==> src/rtl/cam_frame_capture.sv <==
// cam_frame_capture: OV7670 DVP capture front end feeding a frame-buffer
// SPRAM write port. Keeps one byte per two-byte pixel, generates
// line-aligned addresses and freezes the buffer after each complete frame
// until the SPI host has finished a read (ssel low then high again).
module cam_frame_capture #(
  parameter int H_BYTES  = 640,
  parameter int V_LINES  = 240,
  parameter int BYTE_SEL = 0,
  parameter int ADDR_W   = 17
) (
  input  logic              pclk,
  input  logic              reset_n,
  input  logic              vsync,
  input  logic              href,
  input  logic [7:0]        pdata,
  input  logic              ssel,
  output logic              wr_en,
  output logic [ADDR_W-1:0] wr_addr,
  output logic [7:0]        wr_data,
  output logic              frame_done,
  output logic              frame_valid,
  output logic [7:0]        frame_cnt
);

  localparam int                LINE_W    = $clog2(V_LINES + 1);
  localparam logic [15:0]       H_MAX     = 16'(H_BYTES);
  localparam logic [LINE_W-1:0] V_MAX     = LINE_W'(V_LINES);
  localparam logic [ADDR_W-1:0] LINE_STEP = ADDR_W'(H_BYTES / 2);
  localparam logic              SEL       = 1'(BYTE_SEL);

  typedef enum logic [1:0] {WAIT_VS, ARM, CAPTURE, HOLD} state_t;

  state_t state, state_nx;

  logic              q_vsync, q_vsync_d, q_href, q_href_d;
  logic [7:0]        q_pdata;
  logic              ssel_m, ssel_s;
  logic [15:0]       bcnt;
  logic [LINE_W-1:0] line;
  logic [ADDR_W-1:0] line_base;
  logic              ssel_seen;

  logic vs_rise, vs_fall, href_fall;
  logic wr_go, frame_end, release_hold;

  assign vs_rise   =  q_vsync & ~q_vsync_d;
  assign vs_fall   = ~q_vsync &  q_vsync_d;
  assign href_fall = ~q_href  &  q_href_d;

  // Register camera inputs once, delayed copies for edge detect, 2-flop ssel sync.
  always_ff @(posedge pclk or negedge reset_n) begin
    if (!reset_n) begin
      q_vsync   <= 1'b0;
      q_vsync_d <= 1'b0;
      q_href    <= 1'b0;
      q_href_d  <= 1'b0;
      q_pdata   <= 8'h00;
      ssel_m    <= 1'b1;
      ssel_s    <= 1'b1;
    end else begin
      q_vsync   <= vsync;
      q_vsync_d <= q_vsync;
      q_href    <= href;
      q_href_d  <= q_href;
      q_pdata   <= pdata;
      ssel_m    <= ssel;
      ssel_s    <= ssel_m;
    end
  end

  // State register.
  always_ff @(posedge pclk or negedge reset_n) begin
    if (!reset_n) state <= WAIT_VS;
    else          state <= state_nx;
  end

  // Next state plus per-cycle write / frame-complete / release decisions.
  always_comb begin
    state_nx     = state;
    wr_go        = 1'b0;
    frame_end    = 1'b0;
    release_hold = 1'b0;
    case (state)
      WAIT_VS: if (vs_rise && ssel_s) state_nx = ARM;
      ARM:     if (vs_fall) state_nx = CAPTURE;
      CAPTURE: begin
        wr_go = q_href && (bcnt < H_MAX) && (bcnt[0] == SEL) && (line < V_MAX);
        if (!ssel_s) begin
          // Host began reading mid-capture: drop this frame quietly.
          state_nx = WAIT_VS;
        end else if (vs_rise) begin
          state_nx  = HOLD;
          frame_end = 1'b1;
        end
      end
      HOLD: begin
        // A vsync edge coinciding with release is deliberately ignored.
        if (ssel_seen && ssel_s) begin
          state_nx     = WAIT_VS;
          release_hold = 1'b1;
        end
      end
      default: state_nx = WAIT_VS;
    endcase
  end

  // Byte/line counters; line_base stops advancing once past the last kept line.
  always_ff @(posedge pclk or negedge reset_n) begin
    if (!reset_n) begin
      bcnt      <= '0;
      line      <= '0;
      line_base <= '0;
      ssel_seen <= 1'b0;
    end else begin
      if (!q_href)              bcnt <= '0;
      else if (bcnt != H_MAX)   bcnt <= bcnt + 16'd1;

      if (state == ARM) begin
        line      <= '0;
        line_base <= '0;
      end else if (state == CAPTURE && href_fall && line != V_MAX) begin
        line      <= line + 1'b1;
        line_base <= line_base + LINE_STEP;
      end

      if (state != HOLD)  ssel_seen <= 1'b0;
      else if (!ssel_s)   ssel_seen <= 1'b1;
    end
  end

  // Registered write port and frame status.
  always_ff @(posedge pclk or negedge reset_n) begin
    if (!reset_n) begin
      wr_en       <= 1'b0;
      wr_addr     <= '0;
      wr_data     <= 8'h00;
      frame_done  <= 1'b0;
      frame_valid <= 1'b0;
      frame_cnt   <= 8'h00;
    end else begin
      wr_en      <= wr_go;
      frame_done <= frame_end;
      if (wr_go) begin
        wr_addr <= line_base + ADDR_W'(bcnt >> 1);
        wr_data <= q_pdata;
      end
      if (frame_end) begin
        frame_valid <= 1'b1;
        frame_cnt   <= frame_cnt + 8'd1;
      end else if (release_hold) begin
        frame_valid <= 1'b0;
      end
    end
  end

endmodule

==> config.mk <==
export PLATFORM = asap7
export DESIGN_NAME = cam_frame_capture
export DESIGN_NICKNAME = d
export VERILOG_FILES = /design/src/rtl/cam_frame_capture.sv
export SDC_FILE = /design/constraint.sdc
export NUM_CORES = 1
export LEC_CHECK = 0
export ABC_AREA = 1
export BUFFER_PORTS_ARGS = -buffer_cell BUFx2_ASAP7_75t_R
export CORE_MARGIN = 2
export CORE_UTILIZATION = 53
export CORNER = BC
export CTS_CLUSTER_SIZE = 24
export DETAILED_ROUTE_END_ITERATION = 10
export GPL_TIMING_DRIVEN = 0
export PLACE_DENSITY = 0.82
export SYNTH_ARGS = -nofsm -noshare
export SYNTH_HDL_FRONTEND = slang
export SYNTH_SLANG_ARGS = --single-unit
==> constraint.sdc <==
# times in ps, capacitances in fF
create_clock -name pclk -period 240 [get_ports pclk]
set_input_delay 0 -clock pclk [delete_from_list [all_inputs] [get_ports pclk]]
set_output_delay 0 -clock pclk [all_outputs]
set_load 0.5 [all_outputs]
==> flow_summary_export.csv, run 1 <==
group,metric,value,unit
run_status,status,"finished, final reports clean",
timing,skew,3.12,ps
synth,syn_inst,519,
finish,final_common_cell,"BUFx2",
clock_network,numClockSinks,88,
clock_network,cts_tree,"done",
clock_network,ctsHoldBuffers,55,
clock_network,root_buffer,"BUFx4",
synth,synth_top_area_cell,"DFFASRHQNx1",
synth,synthesis.area,72.7,um2
setup_path,r2r_cells,8,
timing,fin_crit_sh,86.6,%
placement,finalWeightedCongestion,0.545,
timing,finalHoldViolCount,0,
die,die_h,15.7,um
route,vias,4807,
timing,worst_pin_slew,307,ps
global_route,grt_pass1_wl,2.18,mm
route,wl_per_cell,1.58,um
timing,drv_slew,0,
placement,port_buffers,48,
synth,yosys_most_used_dff,"DFFASRHQNx1",
timing,setup_viol,0,
synth,ys_async_sr_fraction,100,%
finish,utilization,67.2,%
setup_path,end_kind,"register",
placement,dp.cells,738,
setup_path,crit_end,"frame_cnt[4]",
min_path,hold_path.class,"in -> async",
route,drc,0,
setup_path,reg2reg_from,"state[0]",
clock_network,clock_latency,48,ps
route,m3_length,677,um
clock_network,cts.clk_slew.worst_paths,19,ps
die,core-area,132,um2
finish,fill_cells,639,
route,drtIter0Drc,95,
timing,setup_tns,0,ps
die,row_count,42,
synth,avgSynthCellArea,0.140,um2
power_and_ir_drop,leakage,44.8,nW
setup_path,worst-setup-path-type,"reg -> reg",
finish,ff_latch_area,33.4,um2
timing,fin_crit,208,ps
setup_path,arrival,243,ps
route,wl_m4,100,um
setup_path,crit_required,276,ps
power_and_ir_drop,ir_drop,6.22,mV
synth,ys_top_cells_by_area,"DFFASRHQNx1 46%, NAND2x1 7.6%, NOR2x1 7.1%",
synth,synth_seq_cells,88,
timing,slew_headroom,4.08,%
clock_network,cts_setup_buffers,0,
setup_path,cp-startpoint,"state[0]",
global_route,grt.total_usage,6.62,%
global_route,grt_pass1_vias,4790,
global_route,gr-total-overflow,0,
clock_network,ctsResizeCount,0,
setup_path,path_max_fanout,8,
finish,nets,733,
route,finalWirelength,1.28,mm
setup_path,cp-start-kind,"register",
synth,synthDistinctLibCells,33,
run,maxCapViolations,0,
die,io_pins,49,
synth,yosysSeqAreaShare,45.9,%
finish,area_delta_synth_final,21.6,%
die,start_util,55.2,%
placement,place_hpwl,937,um
finish,diodes,0,
finish,final_cells,809,
clock_network,clk_path_buf_depth,2,
clock_network,cts_htree_levels,3,
timing,grt_setup_unrepaired,"false",
finish,drive_above_1_share,29.7,%
setup_path,ff2ff_setup_slack,32,ps
route,first_pass_iters,5,
synth,yosysWarnings,1,
finish,layout_common_cells,"108 x BUFx2, 88 x DFFASRHQNx1, 88 x TIEHIx1",
die,die_w,15.7,um
timing,hold_ws,3.31,ps
power_and_ir_drop,power_density,15500,nW/um2
die,dieArea,247,um2
clock_network,cts_buffers,9,
route,drt-m2-wl,476,um
timing,max_freq,4810,MHz
finish,multi_input_area,32.9,um2
synth,synth_top_cell_area_share,45.9,%
global_route,grt_max_degree,89,
route,ant_nets,0,
setup_path,r2r-end,"frame_cnt[4]",
route,viasPerCell,5.94,
==> worst min path at each step <==
stage               startpoint    endpoint  slack, ps
finish                 reset_n  wr_data[2]          3
global route              href      q_href          6
CTS                   pdata[0]  q_pdata[0]          6
detailed placement    pdata[0]  q_pdata[0]          1
global placement      pdata[0]  q_pdata[0]          1
floorplan              reset_n      ssel_m        -26
==> metal layers <==
metal / vias up / global-route usage [%] / part of all wire (%)
M1: 1915 / - / -
M7: - / 0 / 0
M2: 2668 / 13.6 / 37
M3: 202 / 14.5 / 53
M6: 0 / 0 / 0
M5: 0 / 1.78 / 1.7
M4: 22 / 2.17 / 7.8
==> layout make-up <==
class	instances	share of cell area [%]
inverters	91	4.70
multi-input cells	317	37.2
clock buffers	15	2.13
clock inverters	1	0.0824
repair buffers	103	8.49
flip-flops and latches	88	37.7
plain buffers	22	2.56
well taps	84	2.77
tie cells	88	4.35
==> synth_stat cells, types with 5 or more instances <==
master,number
AND2x2,9
AND3x1,30
AND4x1,5
AO21x1,33
AOI21x1,19
BUFx3,13
DFFASRHQNx1,88
INVx1,83
INVx2,6
NAND2x1,63
NAND2x2,6
NOR2x1,59
OA21x2,11
OAI21x1,26
XNOR2x2,7
XOR2x2,22
==> sequential cells by signal, summed over array words and instances, names as in the netlist, 2 cells and up <==
| register | cells |
|---|---|
| wr_addr | 17 |
| bcnt | 16 |
| line_base | 11 |
| frame_cnt | 8 |
| line | 8 |
| q_pdata | 8 |
| wr_data | 8 |
| state | 2 |
==> metrics by stage <==
stage | power (mW) | area, um2 | worst slack, ps
2_1_floorplan | 0.877 | 76.5 | 48.8
3_3_place_gp | 0.980 | 82.5 | 39.3
3_5_place_dp | 0.989 | 82.5 | 36.2
4_1_cts | 1.38 | 88.4 | 32.7
5_1_grt | 1.43 | 88.4 | 25.3
6_report | 1.37 | 88.4 | 32.3
==> worst max-delay path, stage by stage, from the launching register on <==
cell         delay [ps]
DFFASRHQNx1          55
INVx3                13
NOR2x2               14
NAND2x2              18
NOR2x2               19
NAND2x1              17
NOR2x1               16
AND3x1               17
XOR2x2               24
==> report_power, final <==
part	switching [mW]	internal, mW	total (mW)
logic	0.268	0.210	0.478
clock network	0.180	0.195	0.375
registers	0.0430	0.478	0.521
==> cell families (layout without fill, tap and decap cells) <==
logic type      count (synthesis)  in the layout  synth area share (%)
other cells                     1             88                0.0602
flops                          88             88                  45.9
xor+xnor                       29             29                  6.40
compound gates                 93             93                  13.4
simple gates                  195            195                  25.4
buf+inv                       113            232                  8.82
Power figures use the tool's default switching activity.
==> inputs of run 2 (changes only) <==
--- a/config.mk
+++ b/config.mk
@@ -7,6 +7,7 @@
 export LEC_CHECK = 0
 export ABC_AREA = 1
 export BUFFER_PORTS_ARGS = -buffer_cell BUFx2_ASAP7_75t_R
+export CORE_ASPECT_RATIO = 0.75
 export CORE_MARGIN = 2
 export CORE_UTILIZATION = 53
 export CORNER = BC
==> run 2 against run 1 <==
Clock skew up 0.63 ps. Power decreased by 1.5%. Setup slack worse by 1.4 ps. Combinational power up 2%. Cell count is 0.62% lower. Die area increased by 0.39%. Sequential power about the same. Critical path depth stayed put. Core utilization is 1.1 points higher. Non-clock buffer count increased by 7. Global-route usage rose by 0.13 points. Critical path type unchanged. Largest cell class unchanged. Highest routed layer unchanged.
==> flow_summary_export.csv, run 2 (synthesized netlist as in run 1, its figures left out) <==
group,metric,value,unit
power_and_ir_drop,switchingPower,0.524,mW
finish,layout_common_cells,"111 x BUFx2, 88 x DFFASRHQNx1, 88 x TIEHIx1",
timing,fin_crit,209,ps
die,die_w,17.5,um
finish,utilization,68.3,%
timing,grt_setup_unrepaired,"false",
route,drtIter0Drc,114,
die,die_h,14.1,um
power_and_ir_drop,internal_power,0.829,mW
clock_network,numClockSinks,88,
global_route,gr-total-overflow,0,
die,dieArea,248,um2
route,wl_per_cell,1.66,um
clock_network,clk_path_buf_depth,2,
timing,setup_viol,0,
setup_path,arrival,245,ps
global_route,grt_pass1_wl,2.23,mm
timing,slew_headroom,79.1,%
min_path,hold_path.class,"in -> reg",
route,viasPerCell,6.24,
die,io_pins,49,
placement,finalWeightedCongestion,0.537,
route,ant_nets,0,
die,core-area,131,um2
timing,setup_tns,0,ps
timing,fin_crit_sh,87.1,%
finish,final_cells,804,
power_and_ir_drop,combinationalPowerShare,35.9,%
clock_network,cts_htree_levels,3,
clock_network,cts_tree,"done",
power_and_ir_drop,clkPwrFrac,25.7,%
power_and_ir_drop,ir_drop,4.64,mV
setup_path,cpPeakStageDelay,55,ps
clock_network,cts.clk_slew.worst_paths,22,ps
setup_path,crit_chain,"INVx3, NOR2x2, AND3x1, OAI21x1, INVx2, NAND2x1, NAND2x1, AND3x1",
finish,largest_reg_flops,17,
power_and_ir_drop,seq_power_share,38.4,%
die,start_util,55.6,%
setup_path,worst-setup-path-type,"reg -> reg",
finish,final_common_cell,"BUFx2",
clock_network,cts_buffers,9,
clock_network,root_buffer,"BUFx4",
timing,setup_ws,30.8,ps
setup_path,cp-start-kind,"register",
route,drc,0,
finish,nets,740,
global_route,grt_max_degree,89,
finish,diodes,0,
finish,largest-register,"wr_addr",
placement,port_buffers,48,
global_route,grt_pass1_vias,4712,
run_status,status,"finished, final reports clean",
route,vias,5015,
clock_network,clock_latency,49,ps
finish,area_delta_synth_final,22.8,%
run,maxCapViolations,0,
timing,skew,3.74,ps
power_and_ir_drop,switching_share,38.7,%
setup_path,end_kind,"register",
finish,top_regs,"wr_addr: 17 flops, bcnt: 16 flops, line_base: 11 flops",
timing,worst_pin_slew,66.9,ps
die,row_count,36,
setup_path,path_max_fanout,9,
setup_path,crit_required,276,ps
placement,dpl_worst_slack,35.5,ps
power_and_ir_drop,power_density,15200,nW/um2
finish,design_area,89.3,um2
clock_network,cts_setup_buffers,0,
finish,drive_above_1_share,30.3,%
route,finalWirelength,1.34,mm
finish,multi_input_area,32.9,um2
finish,fill_cells,644,
power_and_ir_drop,leakage,45.4,nW
timing,finalHoldViolCount,0,
placement,place_hpwl,959,um
timing,max_freq,4780,MHz
route,first_pass_iters,4,
timing,drv_slew,0,
finish,ff_latch_area,33.4,um2
placement,dp.cells,726,
global_route,grt.total_usage,6.75,%
setup_path,slowest_stage,"DFFASRHQNx1",
placement,place_area,82.1,um2
-- run 2: changes by cell type in the layout (fill, tap and decap cells not counted), sizes merged --
cell / before / now
INV: 92 / 95
BUF: 140 / 142
CKINVDC: 0 / 2
-- run 2: path summary, 6_finish.rpt --
| path | depth (start not counted) | to | start | slack, ps |
|---|---|---|---|---|
| max | 8 | line[3] | state[0] | 31 |
| min | 6 | q_vsync | vsync | 6 |
| max reg2reg | 8 | line[3] | state[0] | 31 |
| min reg2reg | 1 | ssel_s | ssel_m | 31 |
| max in group asynchronous | 7 | ssel_s | reset_n | 160 |
| min in group asynchronous | 6 | line[3] | reset_n | 10 |
-- run 2: worst max-delay path, delay by kind of cell, from the launching register on --
kind | cells | cell delay, ps
buffers and inverters | 2 | 35
DFF | 1 | 55
and+or+nand+nor | 5 | 81
AOI/OAI and AO/OA | 1 | 20
-- run 2: power by group through the flow --
| stage | sequential (mW) | combinational (mW) | clock [mW] |
|---|---|---|---|
| global placement | 0.532 | 0.450 | 0 |
| finish | 0.520 | 0.486 | 0.348 |
| detailed placement | 0.534 | 0.458 | 0 |
| global route | 0.523 | 0.513 | 0.365 |
| floorplan | 0.528 | 0.348 | 0 |
| CTS | 0.521 | 0.479 | 0.351 |
-- run 2: per-stage QoR --
| stage | hold WS [ps] | total power [mW] |
|---|---|---|
| 6_report | 6.45 | 1.35 |
| 5_1_grt | 5.36 | 1.40 |
| 4_1_cts | 4.79 | 1.35 |
| 3_5_place_dp | 1.16 | 0.992 |
| 3_3_place_gp | 1.08 | 0.982 |
| 2_1_floorplan | -25.8 | 0.877 |
-- run 2: cell type report --
class | count | share of cell area (%)
repair buffers | 110 | 9.54
multi-input cells | 317 | 36.8
flip-flops and latches | 88 | 37.4
clock inverters | 6 | 1.11
clock buffers | 10 | 1.29
plain buffers | 22 | 2.53
inverters | 91 | 4.65
tie cells | 88 | 4.31
well taps | 72 | 2.35
-- run 2: repair_timing --
item | 4_1_cts | 5_1_grt
endpoints found under the hold margin | 11 | 88
hold buffers | 55 | 5
endpoints found under the setup margin | 0 | 0
gates resized for setup | 0 | 0
-- run 2: routing by layer --
layer | share of wire [%] | GRT usage, % | vias up | wire [um]
M1 | - | - | 1929 | -
M2 | 40 | 15.2 | 2807 | 531
M3 | 52 | 14.3 | 233 | 690
M4 | 6.1 | 1.68 | 46 | 81
M5 | 2.4 | 1.48 | 0 | 32
M6 | 0 | 0 | 0 | 0
M7 | 0 | 0 | - | 0
==> inputs of run 3 (changes only) <==
--- a/config.mk
+++ b/config.mk
@@ -6,15 +6,15 @@
 export NUM_CORES = 1
 export LEC_CHECK = 0
 export ABC_AREA = 1
-export BUFFER_PORTS_ARGS = -buffer_cell BUFx2_ASAP7_75t_R
 export CORE_ASPECT_RATIO = 0.75
 export CORE_MARGIN = 2
 export CORE_UTILIZATION = 53
 export CORNER = BC
 export CTS_CLUSTER_SIZE = 24
 export DETAILED_ROUTE_END_ITERATION = 10
+export DONT_BUFFER_PORTS = 1
 export GPL_TIMING_DRIVEN = 0
-export PLACE_DENSITY = 0.82
+export PLACE_DENSITY = 0.79
 export SYNTH_ARGS = -nofsm -noshare
 export SYNTH_HDL_FRONTEND = slang
 export SYNTH_SLANG_ARGS = --single-unit
==> run 3 against run 2 <==
Sequential cell count stayed put. Hold slack worse by 4.3 ps. Critical path depth unchanged. Critical endpoint is now frame_cnt[4]. Clock power fell by 5%.
==> flow_summary_export.csv, run 3 (synthesized netlist as in run 1, its figures left out) <==
group,metric,value,unit
placement,port_buffers,0,
clock_network,clock_latency,51,ps
route,vias,4790,
power_and_ir_drop,power_density,14900,nW/um2
route,viasPerCell,6.26,
setup_path,crit_required,277,ps
setup_path,worst-setup-path-type,"reg -> reg",
power_and_ir_drop,finalPower,1.28,mW
timing,setup_tns,0,ps
timing,setup_ws,30.2,ps
run_status,status,"finished, final reports clean",
die,die_w,17.5,um
clock_network,ctsHoldBuffers,71,
finish,design_area,86.1,um2
finish,area_delta_synth_final,18.3,%
timing,slew_headroom,56.7,%
finish,layout_common_cells,"88 x DFFASRHQNx1, 88 x TIEHIx1, 83 x INVx1",
clock_network,cts_tree,"done",
finish,nets,701,
timing,grt_setup_unrepaired,"false",
setup_path,reg2reg_from,"state[0]",
clock_network,numClockSinks,88,
route,wl_per_cell,1.71,um
route,ant_nets,0,
global_route,grt_max_degree,89,
timing,finalHoldViolCount,0,
setup_path,path_max_fanout,8,
min_path,hold_path.class,"in -> async",
route,first_pass_iters,4,
placement,dpl_worst_slack,34.9,ps
timing,skew,4.14,ps
finish,largest_reg_flops,17,
setup_path,arrival,246,ps
global_route,grt.total_usage,6.55,%
global_route,gr-total-overflow,0,
global_route,grt_pass1_vias,4406,
placement,finalWeightedCongestion,0.548,
placement,place_hpwl,943,um
finish,top_regs,"wr_addr: 17 flops, bcnt: 16 flops, line_base: 11 flops",
die,row_count,36,
setup_path,critPathMostFrequentCell,"NOR2x2",
die,io_pins,49,
finish,largest-register,"wr_addr",
timing,setup_viol,0,
placement,place_area,78.6,um2
die,dieArea,248,um2
setup_path,cpPeakStageDelay,56,ps
setup_path,r2r_cells,8,
setup_path,crit_chain,"INVx3, NOR2x2, NAND2x2, NOR2x2, NAND2x1, NOR2x1, AND3x1, XOR2x2",
setup_path,cpLargestDelayFamily,"simple AND/OR/NAND/NOR gates",
die,core-area,131,um2
global_route,grt_pass1_wl,2.15,mm
clock_network,cts_htree_levels,3,
finish,drive_above_1_share,26.4,%
setup_path,r2r-end,"frame_cnt[4]",
clock_network,cts.clk_slew.worst_paths,22,ps
clock_network,clk_path_buf_depth,2,
route,drc,0,
finish,diodes,0,
power_and_ir_drop,ir_drop,4.78,mV
timing,fin_crit_sh,87.4,%
power_and_ir_drop,leakage,42.7,nW
setup_path,end_kind,"register",
timing,fin_crit,210,ps
setup_path,ff2ff_setup_slack,30,ps
route,finalWirelength,1.31,mm
clock_network,root_buffer,"BUFx4",
route,drtIter0Drc,46,
clock_network,cts_buffers,9,
timing,max_freq,4770,MHz
setup_path,slowest_stage,"DFFASRHQNx1",
run,maxCapViolations,0,
die,start_util,55.6,%
clock_network,cts_setup_buffers,0,
setup_path,cp-start-kind,"register",
die,die_h,14.1,um
setup_path,cp_num_buf_inv,1,
timing,drv_slew,0,
timing,worst_pin_slew,139,ps
run 3: changes by cell type in the layout (fill, tap and decap cells not counted), sizes merged:
cell  change
INV       +1
BUF      -40
run 3: per-layer routing:
metal  wire length [um]  track usage [%]
M2                  521             15.4
M7                    0                0
M5                   22             1.34
M4                  117             1.86
M3                  644             13.2
M6                    0                0
run 3: worst register-to-register path, stage by stage, from the launching register on:
cell	delay (ps)
DFFASRHQNx1	56
INVx3	13
NOR2x2	15
NAND2x2	19
NOR2x2	20
NAND2x1	20
NOR2x1	16
AND3x1	16
XOR2x2	23
run 3: final cells by class:
| type | count | area [um2] |
|---|---|---|
| Fill cell | 592 | 44.6 |
| Buffer | 22 | 2.26 |
| Clock inverter | 7 | 1.14 |
| Tap cell | 72 | 2.10 |
| Tie cell | 88 | 3.85 |
| Clock buffer | 9 | 0.919 |
| Inverter | 91 | 4.16 |
| Sequential cell | 88 | 33.4 |
| Timing Repair Buffer | 71 | 5.38 |
| Multi-Input combinational cell | 317 | 32.9 |
run 3: through the flow:
stage,cells,hold slack (ps),util (%)
2_1_floorplan,606,-25.8,-
3_3_place_gp,678,-9.89,60.2
3_5_place_dp,678,-9.89,60.2
4_1_cts,765,4.60,65.8
5_1_grt,765,3.03,65.8
6_report,765,2.16,65.8
run 3: worst max path at each step:
stage	from	endpoint	slack (ps)	cells past startpoint
final	state[0]	frame_cnt[4]	30	8
after global routing	bcnt[1]	bcnt[14]	23	8
after CTS	bcnt[1]	bcnt[14]	31	8
after detailed placement	state[0]	frame_cnt[4]	35	8
after global placement	state[0]	frame_cnt[4]	38	8
after floorplan	state[0]	frame_cnt[4]	49	8
run 3: where the power goes:
part | internal [mW] | switching, mW
Combinational | 0.173 | 0.258
Sequential | 0.477 | 0.0452
Clock | 0.115 | 0.218
Total | 0.764 | 0.520
